File: src/rtl/call_return_pkg.sv
// Shared op/state encodings and default geometry for the call/return sequencer.
// No logic; imported by every file of the block.
package call_return_pkg;

   typedef enum logic [2:0] {
      OP_NOP  = 3'd0,
      OP_JMP  = 3'd1,
      OP_BRZ  = 3'd2,
      OP_CALL = 3'd3,
      OP_RET  = 3'd4,
      OP_HALT = 3'd5
   } op_e;

   typedef enum logic [1:0] {
      ST_IDLE  = 2'd0,
      ST_RUN   = 2'd1,
      ST_HALT  = 2'd2,
      ST_FAULT = 2'd3
   } state_e;

   localparam int CR_ADDR_W   = 11;
   localparam int CR_DEPTH    = 16;
   localparam int CR_RESET_PC = 'h000;

endpackage

File: src/rtl/call_return_ctrl_next_pc.sv
// cr_next_pc: combinational flow-op decode -> next pc, push/pop strobes, next depth.
// Latency: zero (pure combinational). Optional CR_STACK_GUARD_EN turns over/underflow into a fault request.
// Backpressure: none; strobes are only raised when exec is high.
module cr_next_pc
   import call_return_pkg::*;
#(
   parameter int ADDR_W = CR_ADDR_W,
   parameter int DEPTH  = CR_DEPTH
) (
   input  logic                     exec,
   input  logic [2:0]               op,
   input  logic [ADDR_W-1:0]        pc,
   input  logic [ADDR_W-1:0]        target,
   input  logic                     zero_flag,
   input  logic [ADDR_W-1:0]        stk_data_in,
   input  logic [$clog2(DEPTH):0]   depth,
   output logic [ADDR_W-1:0]        next_pc,
   output logic                     push,
   output logic                     pop,
   output logic [$clog2(DEPTH):0]   depth_next,
   output logic                     halt_req,
   output logic                     fault_req
);

   localparam int DW = $clog2(DEPTH) + 1;

   logic [ADDR_W-1:0] pc_inc;
   logic              stack_full;
   logic              stack_empty;
   logic [DW-1:0]     depth_inc;
   logic [DW-1:0]     depth_dec;

   assign pc_inc = pc + ADDR_W'(1);

`ifdef CR_STACK_GUARD_EN
   assign stack_full  = (depth == DW'(DEPTH));
   assign stack_empty = (depth == '0);
   assign depth_inc   = depth + DW'(1);
   assign depth_dec   = depth - DW'(1);
`else
   // Unguarded: depth follows the stack pointer, which wraps mod DEPTH.
   assign stack_full  = 1'b0;
   assign stack_empty = 1'b0;
   assign depth_inc   = (depth == DW'(DEPTH - 1)) ? '0 : depth + DW'(1);
   assign depth_dec   = (depth == '0) ? DW'(DEPTH - 1) : depth - DW'(1);
`endif

   always_comb begin
      next_pc    = pc;
      push       = 1'b0;
      pop        = 1'b0;
      depth_next = depth;
      halt_req   = 1'b0;
      fault_req  = 1'b0;
      if (exec) begin
         case (op)
            OP_JMP:  next_pc = target;
            OP_BRZ:  next_pc = zero_flag ? target : pc_inc;
            OP_CALL: begin
               if (stack_full) begin
                  fault_req = 1'b1;
               end else begin
                  push       = 1'b1;
                  next_pc    = target;
                  depth_next = depth_inc;
               end
            end
            OP_RET: begin
               if (stack_empty) begin
                  fault_req = 1'b1;
               end else begin
                  pop        = 1'b1;
                  next_pc    = stk_data_in;
                  depth_next = depth_dec;
               end
            end
            OP_HALT: halt_req = 1'b1;
            default: next_pc  = pc_inc;
         endcase
      end
   end

endmodule

File: src/rtl/call_return_ctrl.sv
// call_return_ctrl: PC owner and return-stack initiator; CR_STACK_GUARD_EN enables over/underflow fault.
// Latency: one op per cycle, new pc visible the cycle after exec; push/pop are same-cycle strobes.
// Backpressure: instr_valid=0 or run_en=0 stalls with pc/depth held; HALT/FAULT leave only via reset.
module call_return_ctrl
   import call_return_pkg::*;
#(
   parameter int                ADDR_W   = CR_ADDR_W,
   parameter int                DEPTH    = CR_DEPTH,
   parameter logic [ADDR_W-1:0] RESET_PC = ADDR_W'(CR_RESET_PC)
) (
   input  logic                     clk,
   input  logic                     reset,
   input  logic                     run_en,
   input  logic                     instr_valid,
   input  logic [2:0]               op,
   input  logic [ADDR_W-1:0]        target,
   input  logic                     zero_flag,
   input  logic [ADDR_W-1:0]        stk_data_in,
   output logic [ADDR_W-1:0]        pc,
   output logic                     stk_push,
   output logic                     stk_pop,
   output logic [ADDR_W-1:0]        stk_data_out,
   output logic [$clog2(DEPTH):0]   depth,
   output logic [1:0]               state,
   output logic                     fault
);

   localparam int DW = $clog2(DEPTH) + 1;

   state_e            state_q;
   state_e            state_d;
   logic [ADDR_W-1:0] pc_q;
   logic [DW-1:0]     depth_q;
   logic              exec;
   logic [ADDR_W-1:0] next_pc;
   logic [DW-1:0]     depth_next;
   logic              push;
   logic              pop;
   logic              halt_req;
   logic              fault_req;

   // Reset gates exec so an op presented in the reset cycle never strobes the stack.
   assign exec = (state_q == ST_RUN) && run_en && instr_valid && !reset;

   cr_next_pc #(
      .ADDR_W (ADDR_W),
      .DEPTH  (DEPTH)
   ) u_next_pc (
      .exec        (exec),
      .op          (op),
      .pc          (pc_q),
      .target      (target),
      .zero_flag   (zero_flag),
      .stk_data_in (stk_data_in),
      .depth       (depth_q),
      .next_pc     (next_pc),
      .push        (push),
      .pop         (pop),
      .depth_next  (depth_next),
      .halt_req    (halt_req),
      .fault_req   (fault_req)
   );

   always_ff @(posedge clk) begin
      if (reset) begin
         state_q <= ST_IDLE;
      end else begin
         state_q <= state_d;
      end
   end

   always_comb begin
      state_d = state_q;
      case (state_q)
         ST_IDLE: if (run_en) state_d = ST_RUN;
         ST_RUN: begin
            if (fault_req) begin
               state_d = ST_FAULT;
            end else if (halt_req) begin
               state_d = ST_HALT;
            end else if (!run_en) begin
               state_d = ST_IDLE;
            end
         end
         default: state_d = state_q;
      endcase
   end

   always_ff @(posedge clk) begin
      if (reset) begin
         pc_q    <= RESET_PC;
         depth_q <= '0;
      end else if (exec) begin
         pc_q    <= next_pc;
         depth_q <= depth_next;
      end
   end

`ifdef CR_STACK_GUARD_EN
   logic fault_q;

   always_ff @(posedge clk) begin
      if (reset) begin
         fault_q <= 1'b0;
      end else if (fault_req) begin
         fault_q <= 1'b1;
      end
   end

   assign fault = fault_q;
`else
   assign fault = 1'b0;
`endif

   assign pc           = pc_q;
   assign depth        = depth_q;
   assign state        = state_q;
   assign stk_push     = push;
   assign stk_pop      = pop;
   assign stk_data_out = pc_q + ADDR_W'(1);

endmodule

File: config.mk
export PLATFORM = asap7
export DESIGN_NAME = call_return_ctrl
export DESIGN_NICKNAME = d
export VERILOG_FILES = /design/src/rtl/call_return_pkg.sv /design/src/rtl/call_return_ctrl_next_pc.sv /design/src/rtl/call_return_ctrl.sv
export SDC_FILE = /design/constraint.sdc
export NUM_CORES = 1
export LEC_CHECK = 0
export ABC_CLOCK_PERIOD_IN_PS = 250
export BUFFER_PORTS_ARGS = -buffer_cell BUFx4_ASAP7_75t_R
export CELL_PAD_IN_SITES_DETAIL_PLACEMENT = 1
export CELL_PAD_IN_SITES_GLOBAL_PLACEMENT = 1
export CORE_ASPECT_RATIO = 1.25
export CORE_MARGIN = 0.75
export CORE_UTILIZATION = 36
export CORNER = BC
export DETAILED_ROUTE_END_ITERATION = 12
export PLACE_DENSITY = 0.87
export REMOVE_ABC_BUFFERS = 1
export SLEW_MARGIN = 30
export SYNTH_ARGS = -nofsm -noshare
export SYNTH_HDL_FRONTEND = slang
export SYNTH_SLANG_ARGS = --single-unit
File: constraint.sdc
# times in ps, capacitances in fF
create_clock -name clk -period 250 [get_ports clk]
set_clock_uncertainty 10 [all_clocks]
set_input_delay 25 -clock clk [delete_from_list [all_inputs] [get_ports clk]]
set_output_delay 25 -clock clk [all_outputs]
set_load 10 [all_outputs]
==> key figures, run 1 <==
Route
  • DRT Pass-1 Iters: 2
  • Via/cell ratio: a little over 6
  • Final wirelength: 485 um
  • Routed wl M4: 45 um
  • Post-route ant nets: 0
  • 1st-iter DRT viols: 16
  • M2 Wirelength: 175 um
  • M3 WL: 243 um
  • Routed wire per std cell: between 1.5 and 2 um
  • Via count: between 1500 and 2000
  • Drt drc: 0

GRT
  • M2 Track Usage GR: about 17%
  • GRT busiest layer: M3
  • Total track usage: about 8.5%
  • Largest net degree at the start of global routing: 17
  • M4 Usage GRT: between 3 and 4%
  • M3 Resource Use GR: between 10% and 20%
  • First-pass GRT wire length: approximately 790 um
  • Vias in the first global route: around 1700
  • Grt ovf: 0

Layout
  • FF/Latch Area: 5.26 um^2
  • Area of the multi-input gates: 11.6 um^2
  • Final layout net count: roughly 240
  • Fill count: 373
  • Share of cells above drive strength 1: ~52%
  • Inserted Diodes: 0
  • Syn-to-layout area delta: 42.3%

Worst setup path
  • R2R depth: 5
  • RR Startpoint: state[1]$_SDFFE_PP0P_
  • Crit Path Max Fanout: 7
  • CP Launch Type: flop
  • Required time worst endpoint: approximately 220 ps
  • CP endpoint kind: primary output
  • Setup CP Type: flop to primary output
  • CP arrival: 206 ps
  • Setup slack, reg-to-reg: around 52 ps
  • Reg2reg end: pc[2]$_SDFFE_PP0P_

Clock tree
  • CTS Buffer Depth: 2
  • CTS H-tree lvls: 1
  • Clk root buf: BUFx2
  • Post-CTS setup buffers: 0
  • Clk Latency, worst-skew pair: about 34 ps
  • CTS Sinks: 18
  • Clock Pin Slew Worst Setup and Hold Paths: roughly 25 ps
  • CTS Buf Count: 3
  • CTS tree: built

Worst hold path
  • Hold crit path type: input pin to flop
  • Worst Hold End: state[1]$_SDFFE_PP0P_
  • Min-delay src: reset
  • Hold depth: 3

Floorplanning
  • Die X-Extent: slightly below 8 um
  • DIE AREA: about 75 um^2
  • Die H: between 9 and 10 um
  • Core area: between 40 and 50 um^2
  • Core Rows: 29
  • Initial Util: a little under two fifths
  • # IOs: slightly above 60

Place
  • Post-DP HPWL: 395 um
  • I/O Buffers: 60
  • Post-placement setup slack: 47.8 ps
  • RePlAce Congestion: approximately 0.51

Synth
  • Post-synth cell types: 26
  • Seq/Total Area, Yosys: approximately 29%
  • Synth top area share: between 20 and 30%
  • Count leader, synth: INVx1
  • FF+latch count, synth: 18
  • Asr flop ratio synth: 0%
  • Synth warnings: 1
  • Yosys top cell by area: DFFHQNx1
  • Prevailing post-synth register cell: DFFHQNx1
  • Top cells by area, synth: DFFHQNx1, OA21x2, XNOR2x2
  • Synthesized cell area: 18.3 um^2
  • Most frequent cells after synthesis: INVx1, DFFHQNx1, OA21x2, AO21x1
  • Post-Synthesis Cells: around 150
  • Avg Synthesized Cell Area: approximately 0.12 um^2

Pwr
  • Leakage: approximately 18 nW
  • Switching share of power: around 30%
  • Maximum vdd ir drop: roughly 1800 uV
  • P_sw: a little over 0.07 mW
  • Internal Dissipation: around 0.17 mW
  • Clk pwr share: 25.8%
  • PwrDens: just over 9000 nW/um^2
  • Combinational share of power: 27.7%
  • Sequential Power Share: between 40% and 50%

STA
  • Slew Viols, Final: 0
  • Worst Tran Pin Value: about 84 ps
  • Slew Limit Headroom: 73.6%
  • Peak Freq: 4150 MHz
  • Final worst path period need: between 200 and 250 ps
  • Post-route worst setup slack: about 9 ps
  • Final count of hold timing violations: 0
  • Unrepaired setup endpoints after global routing: no
  • Final Setup Violations: 0
  • Setup TNS: 0 ps
  • Period utilisation layout: 96.4%

Run status
  • Outcome: complete, no violations

Flow run
  • Max-Cap Viols: 0
-- cells by family (layout without fill, tap and decap cells) --
| logic type | count (synthesis) | count (layout) | synth area share [%] |
|---|---|---|---|
| AND/OR/NAND/NOR | 44 | 44 | 21.8 |
| other | 1 | 1 | 0.239 |
| AO/OA/AOI/OAI | 52 | 52 | 31.7 |
| XOR/XNOR | 11 | 11 | 9.71 |
| flip-flops | 18 | 18 | 28.6 |
| buffers and inverters | 28 | 87 | 7.96 |
-- power by group through the flow --
stage               clock network, mW  registers, mW  logic [mW]
CTS                            0.0627          0.112      0.0669
global route                   0.0658          0.112      0.0692
detailed placement                  0          0.116      0.0665
finish                         0.0621          0.112      0.0667
floorplan                           0          0.116      0.0384
global placement                    0          0.116      0.0662
-- registers in the layout, summed over array words and instances, names as in the netlist --
name,cells
depth,5
pc,11
state,2
-- metrics by stage --
stage / cell area (um^2) / cells / util (%) / hold WS, ps / total power [mW]
6_report: 26.1 / 271 / 52.3 / 1.65 / 0.241
5_1_grt: 26.1 / 271 / 52.3 / 1.62 / 0.247
4_1_cts: 26.1 / 271 / 52.3 / 1.76 / 0.242
3_5_place_dp: 25.7 / 266 / 51.4 / 29.0 / 0.183
3_3_place_gp: 25.7 / 266 / 51.4 / 28.5 / 0.182
2_1_floorplan: 17.8 / 148 / - / 9.73 / 0.155
-- critical path: stages, from the launching register on --
cell	delay, ps
DFFHQNx2	55
OR4x1	38
OR4x1	30
XNOR2x2	22
BUFx4	25
-- cell type report --
cell class | instances | area share [%]
Clock buffer | 4 | 1.29
Sequential cell | 18 | 20.2
Tie cell | 1 | 0.168
Tap cell | 58 | 6.48
Timing Repair Buffer | 61 | 23.8
Inverter | 22 | 3.75
Multi-Input combinational cell | 107 | 44.4
-- per-layer routing --
metal	vias to the layer above	part of all wire, %
M1	662	-
M2	890	36
M3	106	50
M4	27	9.3
M5	0	4.3
M6	0	0
M7	-	0
-- what timing repair did --
action / CTS / global route
resized for setup: 0 / 1
endpoints found under the hold margin: 2 / 0
hold buffers: 1 / 0
endpoints found under the setup margin: 0 / 1
-- layout by cell type (no fill, tap or decap), types with 3 or more instances in the layout --
cell and instances:
AND3x1 5, BUFx4 60, OR3x1 8, OAI21x1 3, XNOR2x2 9, OA21x2 18, AND2x2 9, AO21x1 13
AO221x1 3, NOR2x1 6, AO32x1 9, OR2x2 4, OR4x1 6, DFFHQNx1 17, BUFx2 4, INVx1 21
NAND2x1 4
-- how the worst max path moves through the flow --
stage                               endpoint  cells after the start  slack [ps]                from
after CTS                   stk_data_out[10]                      4           7  pc[0]$_SDFFE_PP0P_
after floorplan           pc[7]$_SDFFE_PP0P_                      5           3  pc[0]$_SDFFE_PP0P_
after global routing        stk_data_out[10]                      4           2  pc[0]$_SDFFE_PP0P_
after detailed placement    stk_data_out[10]                      4          48  pc[0]$_SDFFE_PP0P_
after global placement      stk_data_out[10]                      4          52  pc[0]$_SDFFE_PP0P_
final                       stk_data_out[10]                      4           9  pc[0]$_SDFFE_PP0P_
Power figures use the tool's default switching activity.
==> run 2: changes to the inputs <==
--- a/config.mk
+++ b/config.mk
@@ -11,10 +11,11 @@
 export CELL_PAD_IN_SITES_GLOBAL_PLACEMENT = 1
 export CORE_ASPECT_RATIO = 1.25
 export CORE_MARGIN = 0.75
-export CORE_UTILIZATION = 36
+export CORE_UTILIZATION = 37
 export CORNER = BC
+export CTS_BUF_LIST = BUFx4_ASAP7_75t_R
 export DETAILED_ROUTE_END_ITERATION = 12
-export PLACE_DENSITY = 0.87
+export PLACE_DENSITY = 0.83
 export REMOVE_ABC_BUFFERS = 1
 export SLEW_MARGIN = 30
 export SYNTH_ARGS = -nofsm -noshare
==> run 2 against run 1 <==
  * Sequential power barely moved
  * Cell area is 0.17% higher
  * Critical endpoint unchanged
  * Largest power group unchanged
  * Clock power increased by 7.7%
==> key figures, run 2 (same netlist as run 1, synthesis figures left out) <==
Run status
  • Outcome: complete, no violations (unchanged)

STA
  • Peak Freq: 4120 MHz (was 4150 MHz)
  • Final count of hold timing violations: 0 (unchanged)
  • Slew Limit Headroom: 73.3% (was 73.6%)
  • Final Setup Violations: 0 (unchanged)
  • Final worst path period need: 243 ps (was 241 ps)
  • Slew Viols, Final: 0 (unchanged)
  • Setup TNS: 0 ps (unchanged)
  • Period utilisation layout: 97.2% (was 96.4%)
  • Worst Tran Pin Value: 85.5 ps (was 84.5 ps)
  • Unrepaired setup endpoints after global routing: no (unchanged)

Layout
  • Final layout net count: 245 (was 244)
  • Syn-to-layout area delta: 42.6% (was 42.3%)
  • Fill count: 349 (was 373)
  • Inserted Diodes: 0 (unchanged)
  • Share of cells above drive strength 1: 52.3% (was 52.1%)
  • Fin area: 26.1 um^2 (about the same)
  • Commonest cells after routing, fill and taps aside: BUFx4, INVx1, OA21x2 (unchanged)
  • Area of the multi-input gates: 11.6 um^2 (unchanged)
  • FF/Latch Area: 5.26 um^2 (unchanged)
  • Max reg flops: 11 (unchanged)
  • Commonest non-fill, non-tap cell in the layout: BUFx4 (unchanged)

Place
  • Post-DP HPWL: 420 um (was 395 um)
  • RePlAce Congestion: 0.525 (was 0.506)
  • I/O Buffers: 60 (unchanged)
  • Post-DP Area: 25.6 um^2 (was 25.7 um^2)

Worst setup path
  • Reg2reg end: pc[8]$_SDFFE_PP0P_ (was pc[2]$_SDFFE_PP0P_)
  • Max incr delay on CP: 53 ps (was 55 ps)
  • Dominant delay contributor by cell family on the critical path: simple AND/OR/NAND/NOR gates (unchanged)
  • Required time worst endpoint: 215 ps (about the same)
  • Setup slack, reg-to-reg: 54 ps (was 52 ps)
  • Setup CP Type: flop to primary output (unchanged)
  • RR Startpoint: state[1]$_SDFFE_PP0P_ (unchanged)
  • Critical path's slowest cell: DFFHQNx2 (unchanged)
  • Crit path cell chain: OR4x1 -> OR4x1 -> XNOR2x2 -> BUFx4 (unchanged)
  • R2R depth: 5 (unchanged)
  • Buf+Inv Stages, Crit Path: 1 (unchanged)
  • Critical path origin: pc[0]$_SDFFE_PP0P_ (unchanged)
  • CP endpoint kind: primary output (unchanged)
  • Crit Path Max Fanout: 7 (unchanged)
  • Most common cell on crit path: OR4x1 (unchanged)
  • CP arrival: 208 ps (was 206 ps)
  • CP Launch Type: flop (unchanged)

Route
  • Routed wire per std cell: 1.90 um (was 1.79 um)
  • Drt drc: 0 (unchanged)
  • Post-route ant nets: 0 (unchanged)
  • DRT Pass-1 Iters: 4 (was 2)
  • Via count: 1677 (was 1685)
  • 1st-iter DRT viols: 33 (was 16)
  • Via/cell ratio: 6.21 (was 6.22)
  • Final wirelength: 514 um (was 485 um)

Worst hold path
  • Min-delay src: reset (unchanged)
  • Hold depth: 3 (unchanged)
  • Hold crit path type: input pin to flop (unchanged)
  • Worst Hold End: pc[5]$_SDFFE_PP0P_ (was state[1]$_SDFFE_PP0P_)

Floorplanning
  • # IOs: 62 (unchanged)
  • Core Rows: 28 (was 29)
  • DIE AREA: 73.0 um^2 (was 74.7 um^2)
  • Initial Util: 38.7% (was 36.7%)
  • Core area: 47.4 um^2 (was 49.9 um^2)
  • Die X-Extent: 7.79 um (was 7.88 um)
  • Die H: 9.37 um (was 9.48 um)

GRT
  • Largest net degree at the start of global routing: 17 (unchanged)
  • Total track usage: 9.23% (was 8.51%)
  • Vias in the first global route: 1755 (was 1748)
  • First-pass GRT wire length: 827 um (was 788 um)
  • Grt ovf: 0 (unchanged)

Clock tree
  • Clock Pin Slew Worst Setup and Hold Paths: 16 ps (was 25 ps)
  • CTS tree: built (unchanged)
  • Clk root buf: BUFx4 (was BUFx2)
  • CTS H-tree lvls: 1 (unchanged)
  • CTS Sinks: 18 (unchanged)
  • CTS Buf Count: 3 (unchanged)
  • CTS Buffer Depth: 2 (unchanged)
  • Clk Latency, worst-skew pair: 38 ps (was 34 ps)

Flow run
  • Max-Cap Viols: 0 (unchanged)

Pwr
  • PwrDens: 9450 nW/um^2 (was 9230 nW/um^2)
  • Maximum vdd ir drop: 1970 uV (was 1790 uV)
  • Leakage: 18.0 nW (was 17.9 nW)
-- run 2: cell types whose count changed in the layout (fill, tap and decap cells not counted), sizes merged --
| cell | delta |
|---|---|
| INV | +1 |
-- run 2: power breakdown --
part	leakage [nW]	switching [mW]	total [mW]	internal (mW)
combinational	14.7	0.0342	0.0675	0.0332
clock	0.261	0.0367	0.0669	0.0302
sequential	3.01	0.00181	0.112	0.111
total	18.0	0.0727	0.247	0.174
-- run 2: worst min-delay path: stages --
cell and delay, ps:
BUFx2 10, BUFx4 17, AOI221x1 9
-- run 2: worst max-delay path by stage --
stage	to	slack [ps]	cells after the start
2_1_floorplan	pc[7]$_SDFFE_PP0P_	3	5
3_3_place_gp	stk_data_out[10]	52	4
3_5_place_dp	stk_data_out[10]	49	4
4_1_cts	stk_data_out[10]	5	4
5_1_grt	stk_data_out[10]	2	4
6_report	stk_data_out[10]	7	4
-- run 2: per-layer routing --
layer	wire length, um	up-vias	GRT usage, %	share of wire [%]
M6	0	0	0	0
M1	-	664	-	-
M3	265	115	20.3	52
M5	19	0	2.99	3.7
M2	182	869	17.7	35
M7	0	-	0	0
M4	47	29	3.48	9.1
-- run 2: per-stage QoR --
stage | power, mW | hold slack (ps) | cells | utilization (%) | worst slack (ps)
floorplan | 0.155 | 9.73 | 148 | - | 2.98
global placement | 0.182 | 28.3 | 264 | 54.1 | 51.6
detailed placement | 0.183 | 28.6 | 264 | 54.1 | 49.0
CTS | 0.247 | 0.651 | 270 | 55.1 | 5.35
global route | 0.253 | 0.778 | 270 | 55.2 | 1.65
finish | 0.247 | 0.608 | 270 | 55.2 | 7.06
-- run 2: what timing repair did --
action                                  4_1_cts  5_1_grt
hold endpoints to repair                      2        0
hold buffers                                  2        0
setup buffers                                 0        0
endpoints found under the setup margin        0        1
resized for setup                             0        1
-- run 2: final cells by class --
cell class	count	area share, %
well taps	56	6.25
flip-flops and latches	18	20.1
multi-input cells	107	44.3
clock buffers	3	1.17
clock inverters	1	0.223
inverters	22	3.74
repair buffers	62	24.0
tie cells	1	0.167
==> run 3: changes to the inputs <==
--- a/config.mk
+++ b/config.mk
@@ -7,6 +7,7 @@
 export LEC_CHECK = 0
 export ABC_CLOCK_PERIOD_IN_PS = 250
 export BUFFER_PORTS_ARGS = -buffer_cell BUFx4_ASAP7_75t_R
+export CAP_MARGIN = 25
 export CELL_PAD_IN_SITES_DETAIL_PLACEMENT = 1
 export CELL_PAD_IN_SITES_GLOBAL_PLACEMENT = 1
 export CORE_ASPECT_RATIO = 1.25
@@ -17,6 +18,7 @@
 export DETAILED_ROUTE_END_ITERATION = 12
 export PLACE_DENSITY = 0.83
 export REMOVE_ABC_BUFFERS = 1
+export SETUP_SLACK_MARGIN = 50.0
 export SLEW_MARGIN = 30
 export SYNTH_ARGS = -nofsm -noshare
 export SYNTH_HDL_FRONTEND = slang
==> run 3 against run 2 <==
  * Flip-flop and latch count stayed put
  * Via count is 5.7% higher
  * Hold slack better by 0.11 ps
  * Critical path depth stayed put
  * Routed wire length is 8.4% higher
  * Worst setup slack better by 12 ps
  * Cell count is 5.6% higher
  * Clock power is 0.9% higher
  * Non-clock buffer count is 15 higher
  * Register-to-register slack better by 2 ps
  * Core utilization is 3.8 points higher
  * Sequential share of layout area is 1.3 points lower
  * Critical path type unchanged
  * Critical endpoint is now stk_data_out[7]
  * Largest power group unchanged
  * Highest routed layer unchanged
==> key figures, run 3 (same netlist as run 1, synthesis figures left out) <==
Run status
  • Outcome: complete, no violations (unchanged)

Worst setup path
  • CP Launch Type: flop (unchanged)
  • Crit path cell chain: OR5x1 -> OR3x1 -> XNOR2x1 -> BUFx6f (was OR4x1 -> OR4x1 -> XNOR2x2 -> BUFx4)
  • Required time worst endpoint: 215 ps (about the same)
  • Dominant delay contributor by cell family on the critical path: simple AND/OR/NAND/NOR gates (unchanged)
  • Setup CP Type: flop to primary output (unchanged)
  • Crit Path Max Fanout: 3 (was 7)
  • Max incr delay on CP: 46 ps (was 53 ps)
  • Buf+Inv Stages, Crit Path: 1 (unchanged)
  • CP endpoint kind: primary output (unchanged)
  • CP arrival: 196 ps (was 208 ps)
  • Critical path's slowest cell: DFFHQNx2 (unchanged)

Place
  • RePlAce Congestion: 0.525 (unchanged)
  • Post-DP HPWL: 420 um (unchanged)
  • I/O Buffers: 60 (unchanged)
  • Post-placement setup slack: 49.0 ps (unchanged)
  • DP Cell Count: 264 (unchanged)
  • Post-DP Area: 25.6 um^2 (unchanged)

Pwr
  • PwrDens: 8980 nW/um^2 (was 9450 nW/um^2)
  • Leakage: 21.3 nW (was 18.0 nW)
  • PnR Total Power: 0.251 mW (was 0.247 mW)
  • Maximum vdd ir drop: 2010 uV (was 1970 uV)

STA
  • Final worst path period need: 231 ps (was 243 ps)
  • Setup TNS: 0 ps (unchanged)
  • Final count of hold timing violations: 0 (unchanged)
  • Post-route worst setup slack: 19.4 ps (was 7.06 ps)
  • Final Setup Violations: 0 (unchanged)
  • Worst Tran Pin Value: 85.7 ps (was 85.5 ps)
  • Slew Limit Headroom: 73.2% (was 73.3%)
  • Period utilisation layout: 92.2% (was 97.2%)
  • Final hold slack: 0.719 ps (was 0.608 ps)
  • Peak Freq: 4340 MHz (was 4120 MHz)
  • Slew Viols, Final: 0 (unchanged)
  • Unrepaired setup endpoints after global routing: yes (was no)

Layout
  • Inserted Diodes: 0 (unchanged)
  • Commonest non-fill, non-tap cell in the layout: BUFx4 (unchanged)
  • Final core utilization: 59.0% (was 55.2%)
  • Area of the multi-input gates: 11.6 um^2 (about the same)
  • Fill count: 358 (was 349)
  • Fin area: 27.9 um^2 (was 26.1 um^2)
  • Syn-to-layout area delta: 52.4% (was 42.6%)
  • Layout Cells excl Fill: 285 (was 270)
  • FF/Latch Area: 5.26 um^2 (unchanged)
  • Commonest cells after routing, fill and taps aside: BUFx4, INVx1, OA21x2 (unchanged)
  • Max reg flops: 11 (unchanged)
  • Share of cells above drive strength 1: 56.3% (was 52.3%)
  • Final layout net count: 260 (was 245)

Floorplanning
  • # IOs: 62 (unchanged)
  • DIE AREA: 73.0 um^2 (unchanged)
  • Core Rows: 28 (unchanged)
  • Die H: 9.37 um (unchanged)
  • Initial Util: 38.7% (unchanged)
  • Core area: 47.4 um^2 (unchanged)
  • Die X-Extent: 7.79 um (unchanged)

Clock tree
  • CTS Buf Count: 3 (unchanged)
  • CTS H-tree lvls: 1 (unchanged)
  • CTS tree: built (unchanged)
  • CTS Sinks: 18 (unchanged)
  • CTS Buffer Depth: 2 (unchanged)
  • Clk Latency, worst-skew pair: 39 ps (was 38 ps)
  • Clk root buf: BUFx4 (unchanged)
  • Clock Pin Slew Worst Setup and Hold Paths: 16 ps (about the same)

Flow run
  • Max-Cap Viols: 0 (unchanged)

Route
  • DRT Pass-1 Iters: 2 (was 4)
  • 1st-iter DRT viols: 31 (was 33)
  • Routed wire per std cell: 1.95 um (was 1.90 um)
  • Post-route ant nets: 0 (unchanged)
  • Via/cell ratio: 6.22 (was 6.21)
  • Via count: 1772 (was 1677)
  • Drt drc: 0 (unchanged)
  • Final wirelength: 557 um (was 514 um)

GRT
  • Total track usage: 9.80% (was 9.23%)
  • First-pass GRT wire length: 878 um (was 827 um)
  • Grt ovf: 0 (unchanged)
  • Vias in the first global route: 1864 (was 1755)
  • Largest net degree at the start of global routing: 17 (unchanged)

Worst hold path
  • Hold crit path type: input pin to flop (unchanged)
[run 3: layer usage]
metal  vias up  GRT usage [%]  wire [um]
M7           -              0          0
M6           0              0          0
M5           0           3.52         23
M4          30           3.66         52
M3         119           21.4        286
M2         929           18.7        194
M1         694              -          -
[run 3: repair_timing]
item / CTS / global route
resized for setup: 20 / 4
endpoints found under the hold margin: 2 / 0
cloned: 0 / 0
setup buffers: 14 / 1
pin swaps: 8 / 2
endpoints found under the setup margin: 11 / 12
hold buffers: 2 / 0
[run 3: worst paths after layout]
| kind | from | end | slack, ps | cells past startpoint |
|---|---|---|---|---|
| setup / recovery | pc[0]$_SDFFE_PP0P_ | stk_data_out[7] | 19 | 4 |
| hold / removal | reset | pc[5]$_SDFFE_PP0P_ | 0.7 | 3 |
| setup reg to reg | state[1]$_SDFFE_PP0P_ | pc[8]$_SDFFE_PP0P_ | 56 | 6 |
| hold reg to reg | state[1]$_SDFFE_PP0P_ | state[1]$_SDFFE_PP0P_ | 40 | 2 |
[run 3: layout make-up]
type | count | area share (%)
inverter | 22 | 3.55
timing repair buffer | 77 | 28.8
multi-input combinational | 107 | 41.5
sequential | 18 | 18.8
tie | 1 | 0.157
clock inverter | 1 | 0.209
tap | 56 | 5.85
clock buffer | 3 | 1.10
[run 3: power breakdown]
| group | switching [mW] | internal [mW] |
|---|---|---|
| registers | 0.00135 | 0.111 |
| clock network | 0.0373 | 0.0302 |
| logic | 0.0357 | 0.0355 |
[run 3: worst min-delay path, cell delays in order]
cell	delay, ps
BUFx2	10
BUFx4	17
AOI221x1	9
